--- config.mk ---
export PLATFORM = ihp-sg13g2
export DESIGN_NAME = render_sequencer
export DESIGN_NICKNAME = d
export VERILOG_FILES = /design/src/rtl/render_sequencer.sv
export SDC_FILE = /design/constraint.sdc
export NUM_CORES = 1
export LEC_CHECK = 0
export BUFFER_PORTS_ARGS = -buffer_cell sg13g2_buf_2
export CORE_MARGIN = 17
export CORE_UTILIZATION = 60
export DETAILED_ROUTE_END_ITERATION = 8
export PLACE_DENSITY_LB_ADDON = 0.2
export SETUP_SLACK_MARGIN = 0.2
export SYNTH_ARGS = -nofsm -noshare
export SYNTH_HDL_FRONTEND = slang
export SYNTH_SLANG_ARGS = --single-unit
--- constraint.sdc ---
create_clock -name clk -period 5.2 [get_ports clk]
set_input_delay 0.26 -clock clk [delete_from_list [all_inputs] [get_ports clk]]
set_output_delay 0.26 -clock clk [all_outputs]
set_load 0.05 [all_outputs]
--- src/rtl/render_sequencer.sv ---
// Frame scheduler: one screen clear, then every visible render slot in index
// order is issued to the sprite blitter over valid/ready, waiting on blit_done.
module render_sequencer #(
  parameter int unsigned SLOTS    = 32,
  parameter int unsigned IDX_W    = 5,
  parameter int unsigned SCREEN_W = 1280,
  parameter int unsigned SCREEN_H = 300,
  parameter int unsigned TIMEOUT  = 65535
) (
  input  logic             clk,
  input  logic             rst,
  input  logic             frame_start,
  output logic [IDX_W-1:0] slot_idx,
  input  logic [11:0]      slot_sx,
  input  logic [11:0]      slot_sy,
  input  logic [11:0]      slot_w,
  input  logic [11:0]      slot_h,
  input  logic [11:0]      slot_px,
  input  logic [11:0]      slot_py,
  output logic             blit_valid,
  input  logic             blit_ready,
  output logic             blit_clear,
  output logic [11:0]      blit_sx,
  output logic [11:0]      blit_sy,
  output logic [11:0]      blit_w,
  output logic [11:0]      blit_h,
  output logic [11:0]      blit_px,
  output logic [11:0]      blit_py,
  input  logic             blit_done,
  output logic             painter_finished,
  output logic             busy,
  output logic             overrun,
  output logic             timeout_err
);

  localparam int unsigned CNT_W = (TIMEOUT > 1) ? $clog2(TIMEOUT) : 1;
  localparam logic [CNT_W-1:0] CNT_LAST = CNT_W'(TIMEOUT - 1);
  localparam logic [IDX_W-1:0] IDX_LAST = IDX_W'(SLOTS - 1);
  localparam logic signed [13:0] LIM_X = 14'(SCREEN_W);
  localparam logic signed [13:0] LIM_Y = 14'(SCREEN_H);

  typedef enum logic [3:0] {
    S_IDLE,
    S_CLEAR,
    S_CWAIT,
    S_FETCH,
    S_CHECK,
    S_ISSUE,
    S_WAIT,
    S_NEXT,
    S_DONE
  } state_t;

  state_t state, state_nx;

  logic [CNT_W-1:0] wait_cnt;
  logic             timed_out;
  logic             hs;
  logic             cull;
  logic             last_slot;

  logic signed [13:0] px_ext, py_ext, x_end, y_end;

  // Two guard bits: px + w spans -2048..6142, so the end test never wraps.
  assign px_ext = {{2{slot_px[11]}}, slot_px};
  assign py_ext = {{2{slot_py[11]}}, slot_py};
  assign x_end  = px_ext + $signed({2'b00, slot_w});
  assign y_end  = py_ext + $signed({2'b00, slot_h});

  assign cull = (slot_w == '0) || (slot_h == '0) ||
                (px_ext >= LIM_X) || (py_ext >= LIM_Y) ||
                (x_end <= 14'sd0) || (y_end <= 14'sd0);

  assign hs        = blit_valid && blit_ready;
  assign timed_out = (wait_cnt == CNT_LAST);
  assign last_slot = (slot_idx == IDX_LAST);

  always_ff @(posedge clk) begin
    if (!rst) state <= S_IDLE;
    else      state <= state_nx;
  end

  always_comb begin
    state_nx = state;
    unique case (state)
      S_IDLE:  if (frame_start) state_nx = S_CLEAR;
      S_CLEAR: if (hs) state_nx = S_CWAIT;
      S_CWAIT: if (blit_done || timed_out) state_nx = S_FETCH;
      S_FETCH: state_nx = S_CHECK;
      S_CHECK: state_nx = cull ? S_NEXT : S_ISSUE;
      S_ISSUE: if (hs) state_nx = S_WAIT;
      S_WAIT:  if (blit_done || timed_out) state_nx = S_NEXT;
      S_NEXT:  state_nx = last_slot ? S_DONE : S_FETCH;
      S_DONE:  state_nx = S_IDLE;
      default: state_nx = S_IDLE;
    endcase
  end

  logic start_frame, clr_idx, inc_idx, load_cmd, accept;
  logic wait_st, tmo_hit, finish, overrun_hit;

  always_comb begin
    start_frame = 1'b0;
    clr_idx     = 1'b0;
    inc_idx     = 1'b0;
    load_cmd    = 1'b0;
    accept      = 1'b0;
    wait_st     = 1'b0;
    tmo_hit     = 1'b0;
    finish      = 1'b0;
    busy        = (state != S_IDLE);
    overrun_hit = frame_start && (state != S_IDLE);
    unique case (state)
      S_IDLE:  start_frame = frame_start;
      S_CLEAR: accept = hs;
      S_CWAIT: begin
        wait_st = 1'b1;
        clr_idx = blit_done || timed_out;
      end
      S_CHECK: load_cmd = !cull;
      S_ISSUE: accept = hs;
      S_WAIT: begin
        wait_st = 1'b1;
        tmo_hit = !blit_done && timed_out;
      end
      S_NEXT:  inc_idx = !last_slot;
      S_DONE:  finish = 1'b1;
      default: ;
    endcase
  end

  always_ff @(posedge clk) begin
    if (!rst) begin
      slot_idx         <= '0;
      blit_valid       <= 1'b0;
      blit_clear       <= 1'b0;
      blit_sx          <= '0;
      blit_sy          <= '0;
      blit_w           <= '0;
      blit_h           <= '0;
      blit_px          <= '0;
      blit_py          <= '0;
      painter_finished <= 1'b0;
      overrun          <= 1'b0;
      timeout_err      <= 1'b0;
      wait_cnt         <= '0;
    end else begin
      if (start_frame) begin
        painter_finished <= 1'b0;
        blit_valid       <= 1'b1;
        blit_clear       <= 1'b1;
      end
      if (load_cmd) begin
        blit_valid <= 1'b1;
        blit_clear <= 1'b0;
        blit_sx    <= slot_sx;
        blit_sy    <= slot_sy;
        blit_w     <= slot_w;
        blit_h     <= slot_h;
        blit_px    <= slot_px;
        blit_py    <= slot_py;
      end
      if (accept)      blit_valid <= 1'b0;
      if (clr_idx)     slot_idx <= '0;
      if (inc_idx)     slot_idx <= slot_idx + IDX_W'(1);
      if (tmo_hit)     timeout_err <= 1'b1;
      if (overrun_hit) overrun <= 1'b1;
      if (finish)      painter_finished <= 1'b1;
      // Counter is held at zero outside the wait states, so each wait starts at 0.
      wait_cnt <= wait_st ? wait_cnt + CNT_W'(1) : '0;
    end
  end

endmodule

# Yosys cells after proc, flatten, opt, wreduce, memory -nomap -nowiden
# Cells that the tools add are included.
# Widths: inputs -> output; s select.
# classes
n_addsub	4
reduce_logical	25
magnitude_cmp	4
bitwise_logic	1
eq_ne	15
n_mux	22
# op_table
operator	n
$pmux 4 s8	1
$add 12x13->14	2
$le 14x1->1 const B	2
$logic_not 12->1	2
$mux 4	6
$add 16x1->16 const B	1
$eq 16x16->1 const B	1
$eq 4x3->1 const B	4
$ge 12x10->1 const B	1
$ge 12x12->1 const B	1
$mux 1	12
$mux 5	2
$ne 2x2->1 const B	5
$eq 4x2->1 const B	2
$reduce_or 2->1	4
$logic_or 1x1->1	6
$reduce_bool 2->1	3
$add 5x1->5 const B	1
$eq 5x5->1 const B	1
$reduce_and 5->1	1
$eq 4x1->1 const B	1
$eq 4x4->1 const B	1
$logic_not 4->1	1
$reduce_bool 4->1	1
other kinds (5)	9
# word_totals
word_cells	85
regBits	102

# Longest topological paths before layout
# Gate-level depths: netlist (run 1).
# depth
depth_word	9
mapped_depth	14
depth_no_buf	9

# Least setup slack after synthesis (run 1)
# Ideal clock, no wire load.
# synth_path
path_kind	input port to flip-flop
from	in slot_px[2]
to	reg blit_h[3]
t_arrival_ps	1843
cell_stages	14
required_ps	5082
setup_slack_ps	3239
path_cell_list	buf_2 or2_1 buf_1 a221oi_1 buf_2 a21o_1 a22oi_1 a21oi_1 mux2_1 nor4_2 nor4_2 buf_8 buf_16 mux2_1
# synth_between
elab_chain_cells	7
word_cells_on_any_way	9
# synth_lines
item	line	rtl
start, declared	18	input logic [11:0] slot_px,
parallel branches: the longest is 3 deep, another holds $add 12x13->14	--	
$logic_or 1x1->1 (*)	71	(px_ext >= LIM_X) || (py_ext >= LIM_Y) ||
$logic_or 1x1->1 (*)	72	(x_end <= 14'sd0) || (y_end <= 14'sd0);
$logic_not 1->1 (*)	120	S_CHECK: load_cmd = !cull;
$mux 1 (*)	113	unique case (state)
end signal, assigned	159	blit_h <= slot_h;
end, declared	26	output logic [11:0] blit_h,
# Every way passes the cells marked *.
# A chain may end at the register's enable or synchronous reset.

# Worst setup path after layout (run 1)
# layout_path
from	in slot_w[2]
to	reg blit_sx[4]
# layout_between
elab_chain_cells	8
word_cells_on_any_way	10
# layout_lines
item	line	rtl
start, declared	16	input logic [11:0] slot_w,
parallel branches: the longest is 4 deep, another holds $add 12x13->14	--	
$logic_or 1x1->1 (*)	71	
$logic_or 1x1->1 (*)	72	
$logic_not 1->1 (*)	120	
$mux 1 (*)	113	
end signal, assigned	156	blit_sx <= slot_sx;
end, declared	23	output logic [11:0] blit_sx,
# Marked as above.

==> impl_results.md, run 1 <==
- Synth area leader: dfrbpq_1
- Reg2reg setup slack: 3.38 ns
- Violated checks: max-fanout violations
- Hold path start: rst
- YS warnings: 1
- Worst-Skew Late Latency: 0.30 ns
- Max Freq: 0.403 GHz
- Final period util: 0.477
- Tapcells: 0
- Vias per Instance: 5.82
- Comb power frac: 0.096
- Max VDD drop: 0.00399 V
- Wire length of the first global-routing pass: 39.2 mm
- Worst-path clk slew: 0.03 ns
- Sequential cell area: 0.00500 sq mm
- Fillcell total: 856
- Skew final: 0.0129 ns
- Root Buffer: buf_8
- Worst-Margin Slew: 0.478 ns
- Synth unique cells: 35
- Reg-to-Reg Start: state[1]
- Sequential area share after synthesis: 0.421
- Clk network pwr share: 0.355
- Total routed wirelength: 24.6 mm
- Status: complete, but fails checks
- Sw Share: 0.181
- Internal: 1.61 mW
- Crit start category: primary input
- Post-Synthesis Mean Instance Area: 16.0 sq um
- Synthesis-stage register bit count: 102
- Final Hold Fails: 0
- Number of H-tree levels: 4
- R2r endpoint: blit_sx[4]
- Total gr overflow: 0
- Crit Path Category: in -> reg
- Gpl congestion: 0.519
- Clk sinks: 102
- Nets: 1080
- Routed Antenna Nets: 0
- Total track usage: 0.109
- HP Class: in -> reg
- Total die area: 0.0305 sq mm
- Critical Path Sink Type: register
- CP arrival: 2.66 ns
- Placeable Area: 0.0191 sq mm
- Port-buffer cells: 159
- Die X: 175 um
- Vias in the first global route: 5958
- Hpwl dp: 19.7 mm
- Top FF cell, synth: dfrbpq_1
- Leak: 383 nW
- Initial drt markers: 390
- Final setup fails: 0
- Hold Path Depth: 3
- Largest net degree at the start of global routing: 17
- DR vias: 5879
- Relative slew slack: 0.809
- Post-Syn Area: 0.0119 sq mm
- Post-synth top area share: 0.421
- Top post-synthesis cells by count: 154 x and2_1, 102 x dfrbpq_1, 71 x mux2_1, 64 x nor2_1, 43 x buf_1
- Final Max Tran Viols: 0
- Hold-critical path endpoint: wait_cnt[10]
- Power density over the cells: 137 mW/mm^2
- Antenna diodes: 0
- Wire per inst: 24.4 um
- I/O pins: 160
- Share of cells above drive strength 1: 0.184
- Max FO, Critical Path: 7
- Clock Path Buffers: 2
- Flop pwr share: 0.549
- Die Y-Extent: 175 um
- Non-Filler Instances: 1011
- Multi-input gate area: 0.00598 sq mm
- Initial antenna violation count: 0
- CP Data Required Time: 5.38 ns
- Max Cap Violations: 0
- Largest cells by area after synthesis: dfrbpq_1 42%, and2_1 12%, mux2_1 11%
- Row cnt: 36
- Initial core utilization: 0.622
- Placed cell count: 984
- Setup bufs post-CTS: 0
- Setup TNS: 0 ns
- Post-CTS Hold Fix Bufs: 0
- Pre-antenna DRT Iters: 4
- Cells after Synth: 740
- # resized after CTS: 0
- Remaining DRCs: 0
- Unrepaired setup endpoints after global routing: false
- Most frequent cell after synthesis: and2_1
- Pins over their fanout limit: 1
- Core Util, Final: 0.753
- Num CTS Buffers: 17
- TritonCTS clock tree: done
- Switching pwr: 0.357 mW
- Layout area overhead: 21.1%
- Tmin final: 2.48 ns
- Reg2reg path depth: 8
[power groups by stage]
stage	Combinational (mW)	Clock (mW)	Sequential, mW
after floorplan	0.124	0	1.10
after global placement	0.178	0	1.09
after detailed placement	0.185	0	1.09
after CTS	0.186	0.713	1.08
after global routing	0.207	0.742	1.08
final	0.189	0.700	1.08
[kinds of logic (layout without fill, tap and decap cells)]
group | count (synthesis) | in the layout | synth area share
AOI/OAI and AO/OA | 89 | 89 | 0.0743
xor gates and xnor gates | 33 | 33 | 0.0404
buffers and inverters | 76 | 246 | 0.0739
DFF | 102 | 102 | 0.421
muxes | 74 | 74 | 0.114
other | 1 | 102 | 0.000612
and+or+nand+nor | 365 | 365 | 0.276
[metal layers]
| metal | part of all wire | vias up | wire length (um) | global-route usage |
|---|---|---|---|---|
| Metal5 | 0 | - | 0 | 0 |
| Metal4 | 0.040 | 0 | 979 | 0.000740 |
| Metal3 | 0.41 | 214 | 10000 | 0.158 |
| Metal2 | 0.55 | 2658 | 13600 | 0.294 |
| Metal1 | - | 3007 | - | - |
[metrics by stage]
stage / setup WS, ns / power [mW] / hold WS (ns) / instance area, sq um
2_1_floorplan: 3.24 / 1.23 / 0.299 / 12600
3_3_place_gp: 2.56 / 1.27 / 0.279 / 13600
3_5_place_dp: 2.44 / 1.28 / 0.283 / 13600
4_1_cts: 2.77 / 1.98 / 0.145 / 14400
5_1_grt: 2.50 / 2.03 / 0.150 / 14400
6_report: 2.72 / 1.97 / 0.175 / 14400
[area by class of cell]
| class | count | share of cell area |
|---|---|---|
| multi-input cells | 561 | 0.416 |
| flip-flops and latches | 102 | 0.348 |
| repair buffers | 202 | 0.122 |
| clock buffers | 17 | 0.0522 |
| tie cells | 102 | 0.0515 |
| inverters | 17 | 0.00644 |
| clock inverters | 10 | 0.00379 |
[flip-flops by register name (all words and copies together) (netlist names), 5 cells and up]
register / flops
blit_h: 12
blit_sx: 12
blit_py: 12
wait_cnt: 16
blit_px: 12
blit_w: 12
slot_idx: 5
blit_sy: 12
[cell usage in the layout (no fill, tap or decap), types with 4 or more instances in the layout]
master	Yosys	layout
a21oi_1	35	35
inv_1	17	27
xor2_1	17	17
buf_1	43	43
nand4_1	14	14
tiehi	1	102
nor2_1	64	64
a21o_1	6	6
nand2_1	39	39
nor3_1	16	16
a22oi_1	11	11
dfrbpq_1	102	102
nand3_1	22	22
mux2_1	71	71
nand2b_1	6	6
buf_2	4	159
or2_1	9	9
and2_1	154	154
a221oi_1	6	6
o21ai_1	31	31
nor2b_1	4	4
nor4_1	20	20
buf_16	7	16
nand3b_1	4	4
xnor2_1	16	16
[worst max-delay path: stages]
cell and delay [ns]:
buf_2 0.10, or2_1 0.16, a221oi_1 0.41, a21o_1 0.24, a22oi_1 0.10, a21oi_1 0.11, mux2_1 0.13, nor4_2 0.06
nor4_2 0.26, buf_1 0.19, buf_1 0.19, buf_1 0.23, mux2_2 0.22
[worst max path at each step]
stage,from,end,slack [ns],depth (start not counted)
after CTS,slot_h[1],blit_sx[8],2.77,13
final,slot_w[2],blit_sx[4],2.72,13
after global routing,slot_h[1],blit_sx[6],2.50,13
after global placement,slot_py[1],blit_sx[4],2.56,13
after detailed placement,slot_w[2],blit_sx[4],2.44,13
after floorplan,slot_px[2],blit_h[3],3.24,14
Power figures use the tool's default switching activity.
==> inputs of run 2 (changes only) <==
--- a/config.mk
+++ b/config.mk
@@ -5,9 +5,10 @@
 export SDC_FILE = /design/constraint.sdc
 export NUM_CORES = 1
 export LEC_CHECK = 0
+export ABC_AREA = 1
 export BUFFER_PORTS_ARGS = -buffer_cell sg13g2_buf_2
 export CORE_MARGIN = 17
-export CORE_UTILIZATION = 60
+export CORE_UTILIZATION = 56
 export DETAILED_ROUTE_END_ITERATION = 8
 export PLACE_DENSITY_LB_ADDON = 0.2
 export SETUP_SLACK_MARGIN = 0.2
==> constraint.sdc (replaced) <==
create_clock -name clk -period 2.3 [get_ports clk]
set_input_delay 0.115 -clock clk [delete_from_list [all_inputs] [get_ports clk]]
set_output_delay 0.115 -clock clk [all_outputs]
set_load 0.05 [all_outputs]
==> impl_results.md, run 2 <==
- Initial drt markers: 334 (-14%)
- Most frequent cells in the layout: 200 x nand2_1, 165 x buf_2, 135 x inv_1
- HP Class: in -> reg
- Layout area overhead: 22.8%
- Worst path slowest cell: buf_1
- Synthesis-stage register bit count: 102 (unchanged)
- Vias in the first global route: 6387 (+7.2%)
- Final period util: 0.809
- Pins over their fanout limit: 1 (unchanged)
- Most used cell, CP: nand2_1
- Tapcells: 0 (unchanged)
- Relative slew slack: 0.831 (+0.0220)
- Commonest non-fill, non-tap cell in the layout: nand2_1
- Post-synth top area share: 0.409 (-0.0127)
- Fillcell total: 1067 (+25%)
- Setup TNS: 0 ns (unchanged)
- I/O pins: 160 (unchanged)
- Routing usage on Metal2: 0.260 (-0.0347)
- Top FF cell, synth: dfrbpq_1
- Share of cells above drive strength 1: 0.266 (+0.0818)
- Critical Path Sink Type: register
- DR vias: 6146 (+4.5%)
- Max Freq: 0.537 GHz
- Wire per inst: 20.8 um (-15%)
- Sequential cell area: 0.00500 sq mm (unchanged)
- Hpwl dp: 20.2 mm (+2.4%)
- Multi-input gate area: 0.00586 sq mm (-2.0%)
- Pre-antenna DRT Iters: 4 (unchanged)
- Die X: 182 um (+4.1%)
- Cell Chain, Critical Path: buf_2, nand2_2, o21ai_1, nand2_2, nand3_1, nand2_1, nand2_1, nand3_1, nand2_1, nand3_1, nand2b_1, nand2_1, xnor2_1, nand2_1, nand2_1, a21oi_2, nand3_1, buf_2, buf_1, nand2b_2, nor2b_2
- Worst-Skew Late Latency: 0.30 ns (about the same)
- Vias per Instance: 5.17 (-11%)
- Top Usage Layer GRT: Metal2
- Remaining DRCs: 0 (unchanged)
- Sequential area share after synthesis: 0.409 (-0.0127)
- CP arrival: 2.04 ns (-0.62 ns)
- Largest net degree at the start of global routing: 17 (unchanged)
- Root Buffer: buf_8
- Core Util, Final: 0.710 (-0.0436)
- Max VDD drop: 0.00637 V (+60%)
- Cells after Synth: 882 (+19%)
- Max reg flops: 16 (unchanged)
- Antenna diodes: 0 (unchanged)
- Tmin final: 1.86 ns
- Total gr overflow: 0 (unchanged)
- Power density over the cells: 341 mW/mm^2 (+150%)
- Clk sinks: 102 (unchanged)
- Total die area: 0.0330 sq mm (+8.4%)
- Biggest register: wait_cnt
- Placeable Area: 0.0212 sq mm (+11%)
- Total power: 5.13 mW (+160%)
- Metal3 Usage GRT: 0.156 (-0.00214)
- CP Data Required Time: 2.48 ns (-2.90 ns)
- Port-buffer cells: 159 (unchanged)
- Synth area leader: dfrbpq_1
- Initial core utilization: 0.578 (-0.0441)
- Nets: 1258 (+16%)
- Most frequent cell after synthesis: nand2_1
- Total track usage: 0.101 (-0.00787)
- CP peak stage delay: 0.19 ns (-0.22 ns)
- Wire length of the first global-routing pass: 39.5 mm (+0.79%)
- Skew final: 0.00423 ns (-0.00872 ns)
- Post-Synthesis Mean Instance Area: 13.9 sq um (-13%)
- Row cnt: 38 (+5.6%)
- Initial antenna violation count: 0 (unchanged)
- YS warnings: 1 (unchanged)
- Grt Metal4 use: 0.00190 (+0.00116)
- Violated checks: max-fanout violations
- Num CTS Buffers: 17 (unchanged)
- Final setup fails: 0 (unchanged)
- Synth unique cells: 27 (-23%)
- Final Hold Fails: 0 (unchanged)
- Max FO, Critical Path: 7 (unchanged)
- Total routed wirelength: 24.7 mm (+0.28%)
- Crit start category: primary input
- Worst-Margin Slew: 0.423 ns (-0.0552 ns)
- Gpl congestion: 0.539 (+3.9%)
- Leak: 473 nW (+23%)
- Status: complete, but fails checks
- Final Max Tran Viols: 0 (unchanged)
- Clock Path Buffers: 2 (unchanged)
- Top post-synthesis cells by count: 200 x nand2_1, 125 x inv_1, 102 x dfrbpq_1, 77 x nand4_1
- Crit Path Category: in -> reg
- Largest cells by area after synthesis: dfrbpq_1 41%, nand2_1 12%, nand2b_2 6.9%
- Final hold slack: 0.0219 ns (-0.153 ns)
- Routed Antenna Nets: 0 (unchanged)
- Post-Syn Area: 0.0122 sq mm (+3.1%)
- Die Y-Extent: 182 um (+4.1%)
- TritonCTS clock tree: done
- Max Cap Violations: 0 (unchanged)
- Unrepaired setup endpoints after global routing: false
- Worst-path clk slew: 0.03 ns (about the same)
- Number of H-tree levels: 4 (unchanged)
[run 2: layout make-up]
type	count	area share
repair buffers	224	0.129
inverters	125	0.0453
multi-input cells	609	0.390
flip-flops and latches	102	0.333
tie cells	102	0.0493
clock inverters	10	0.00362
clock buffers	17	0.0499
[run 2: cells by family (layout without fill, tap and decap cells)]
logic type | after synthesis | count (layout) | share of synthesized area
AO/OA/AOI/OAI | 37 | 37 | 0.0279
XOR/XNOR | 12 | 12 | 0.0142
buffers and inverters | 170 | 376 | 0.112
flip-flops | 102 | 102 | 0.409
other | 1 | 102 | 0.000593
AND/OR/NAND/NOR | 560 | 560 | 0.437
[run 2: power breakdown]
part           total, mW  switching (mW)  internal, mW
sequential          2.60          0.0440          2.56
clock               1.59           0.534          1.05
combinational      0.939           0.570         0.368
[run 2: metal layers]
layer | up-vias | share of wire | wire length (um)
Metal1 | 3362 | - | -
Metal2 | 2674 | 0.54 | 13400
Metal3 | 110 | 0.43 | 10600
Metal4 | 0 | 0.030 | 744
Metal5 | - | 0 | 0
[run 2: through the flow]
step	instance area (sq um)	cells	worst slack [ns]
6_report	15000	1189	0.439
5_1_grt	15000	1189	0.211
4_1_cts	15000	1189	0.434
3_5_place_dp	14200	1162	0.133
3_3_place_gp	14200	1162	0.151
2_1_floorplan	13000	983	0.627
[run 2: final timing paths]
check                                  from      endpoint  slack [ns]  cells past startpoint
worst min-delay path            frame_start       overrun        0.02                      3
worst min register to register      overrun       overrun        0.29                      2
worst max-delay path              slot_w[0]   blit_py[10]        0.44                     21
worst max register to register  wait_cnt[2]  wait_cnt[15]        0.51                     20
[run 2: critical path, delay by kind of cell]
kind                      cells  cell delay [ns]
and+or+nand+nor              15             1.13
buffers and inverters         3             0.44
AOI/OAI and AO/OA             2             0.25
xor gates and xnor gates      1             0.10
[run 2: what timing repair did]
action                                  CTS  global route
endpoints found under the setup margin    0             1
setup buffers                             0             0
hold buffers                              0             0
resized for setup                         0             1
==> inputs of run 3 (changes only) <==
==> constraint.sdc (replaced) <==
create_clock -name clk -period 1.9 [get_ports clk]
set_input_delay 0.095 -clock clk [delete_from_list [all_inputs] [get_ports clk]]
set_output_delay 0.095 -clock clk [all_outputs]
set_load 0.05 [all_outputs]
==> impl_results.md, run 3 (synthesized netlist as in run 2, its figures left out) <==
- Max FO, Critical Path: 8 (+1)
- Total die area: 0.0330 sq mm (unchanged)
- Max VDD drop: 0.00784 V (+23%)
- Hpwl dp: 20.6 mm (+1.9%)
- Clk sinks: 102 (unchanged)
- Initial core utilization: 0.578 (unchanged)
- Row cnt: 38 (unchanged)
- WP buf/inv: 4 (+1)
- Reg2reg setup slack: 0.30 ns (-0.21 ns)
- Placed Area: 0.0147 sq mm (+3.7%)
- Fillcell total: 938 (-12%)
- Worst path slowest cell: o21ai_1
- Wire per inst: 20.8 um (+0.26%)
- Routed wl Metal4: 1.08 mm (+44%)
- Skew final: 0.00391 ns (-0.000316 ns)
- Total track usage: 0.104 (+0.00257)
- Cell Chain, Critical Path: buf_2, nand2_2, o21ai_1, nand2_2, nand3_1, nand3_1, nand2_2, nand3_1, nand2_1, nand3_1, nand2b_1, nand2_2, xnor2_1, nand2_1, nand2_1, nand2_2, nand3_1, buf_1, buf_8, buf_8, nand2b_2, nor2b_2
- Tapcells: 0 (unchanged)
- Pre-antenna DRT Iters: 4 (unchanged)
- Root Buffer: buf_8
- Crit start category: primary input
- Critical Path Sink Type: register
- Most frequent cells in the layout: 183 x nand2_1, 171 x buf_2, 132 x inv_1
- Routed Antenna Nets: 0 (unchanged)
- Wire length of the first global-routing pass: 40.2 mm (+1.8%)
- Layout area overhead: 34.7%
- Initial drt markers: 360 (+7.8%)
- Final setup fails: 0 (unchanged)
- Tmin final: 1.78 ns
- Initial antenna violation count: 0 (unchanged)
- Worst-path clk slew: 0.03 ns (about the same)
- I/O pins: 160 (unchanged)
- TritonCTS clock tree: done
- Largest net degree at the start of global routing: 17 (unchanged)
- Metal2 WL: 14.0 mm (+4.8%)
- Unrepaired setup endpoints after global routing: true
- Reg2reg path depth: 10 (-50%)
- Hold Path Depth: 4 (+1)
- Final hold slack: 0.0292 ns (+0.00729 ns)
- Max Cap Violations: 0 (unchanged)
- Biggest register: wait_cnt
- Worst-Skew Late Latency: 0.30 ns (about the same)
- Vias per Instance: 5.15 (-0.44%)
- Fin area: 0.0165 sq mm (+9.7%)
- Final Hold Fails: 0 (unchanged)
- Die X: 182 um (unchanged)
- Clock Path Buffers: 2 (unchanged)
- Status: complete, but fails checks
- Nets: 1334 (+6.0%)
- CP arrival: 1.96 ns (-0.08 ns)
- Setup TNS: 0 ns (unchanged)
- Num CTS Buffers: 17 (unchanged)
- Max reg flops: 16 (unchanged)
- Metal3 wire len: 11.3 mm (+6.4%)
- Pins over their fanout limit: 1 (unchanged)
- Max Freq: 0.562 GHz
- Total gr overflow: 0 (unchanged)
- Final Max Tran Viols: 0 (unchanged)
- Die Y-Extent: 182 um (unchanged)
- Antenna diodes: 0 (unchanged)
- CP Data Required Time: 2.08 ns (-0.40 ns)
- Commonest non-fill, non-tap cell in the layout: nand2_1
- Share of cells above drive strength 1: 0.308 (+0.0417)
- Crit Path Category: in -> reg
- CP peak stage delay: 0.16 ns (-0.03 ns)
- Vias in the first global route: 6502 (+1.8%)
- Placeable Area: 0.0212 sq mm (unchanged)
- HP Class: in -> reg
- Violated checks: max-fanout violations
- Hold path start: blit_done
- Relative slew slack: 0.885 (+0.0539)
- Delay-heaviest family, CP: simple AND/OR/NAND/NOR gates
- Number of H-tree levels: 4 (unchanged)
- Hold-critical path endpoint: timeout_err
- Total routed wirelength: 26.3 mm (+6.7%)
- Leak: 420 nW (-11%)
- Port-buffer cells: 159 (unchanged)
- DR vias: 6510 (+5.9%)
- Final period util: 0.936
- R2r endpoint: blit_px[0]
- Gpl congestion: 0.539 (about the same)
- Power density over the cells: 389 mW/mm^2 (+14%)
- Worst-Margin Slew: 0.288 ns (-0.135 ns)
- Reg-to-Reg Start: state[2]
- Remaining DRCs: 0 (unchanged)
-- run 3: per-stage QoR --
stage	std cells	utilization	power, mW	setup slack (ns)
2_1_floorplan	983	-	4.02	0.247
3_3_place_gp	1199	0.696	4.34	-0.0699
3_5_place_dp	1201	0.696	4.36	-0.234
4_1_cts	1245	0.749	6.33	0.178
5_1_grt	1265	0.779	6.64	-0.0369
6_report	1265	0.779	6.41	0.122
-- run 3: worst reg2reg max path, delay by kind of cell, from the launching register on --
| kind | cells | stage delay [ns] |
|---|---|---|
| buf+inv | 5 | 0.68 |
| flops | 1 | 0.19 |
| simple gates | 5 | 0.63 |
-- run 3: what timing repair did --
item,4_1_cts,5_1_grt
gates resized for setup,19,65
setup endpoints to repair,12,77
hold buffers,3,0
pin swaps,11,18
hold endpoints to repair,2,0
setup buffers,14,20
-- run 3: how the worst max path moves through the flow --
stage                    start    endpoint  slack [ns]  cells after the start
finish               slot_h[0]   blit_w[9]        0.12                     22
CTS                 slot_px[0]  blit_sx[4]        0.18                     22
floorplan            slot_h[0]  blit_sy[6]        0.25                     21
global route         slot_h[0]  blit_sx[6]       -0.04                     22
global placement     slot_h[0]  blit_h[10]       -0.07                     22
detailed placement   slot_w[0]  blit_h[10]       -0.23                     24
-- run 3: power breakdown --
group,switching [mW],total [mW],internal [mW]
logic,0.742,1.33,0.587
registers,0.0535,3.15,3.10
clock network,0.651,1.93,1.28
total,1.45,6.41,4.96
-- run 3: area by class of cell --
cell class / instances / area [sq um] / share of cell area
clock buffer: 17 / 749 / 0.0455
tie: 102 / 740 / 0.0449
sequential: 102 / 5000 / 0.304
multi-input combinational: 609 / 6000 / 0.364
clock inverter: 10 / 54.4 / 0.00330
timing repair buffer: 300 / 3250 / 0.197
inverter: 125 / 686 / 0.0416
-- run 3: layer usage --
metal,global-route usage,vias to the layer above,share of wire
Metal4,0.00230,0,0.041
Metal2,0.265,2819,0.53
Metal3,0.161,172,0.43
Metal5,0,-,0
Metal1,-,3519,-
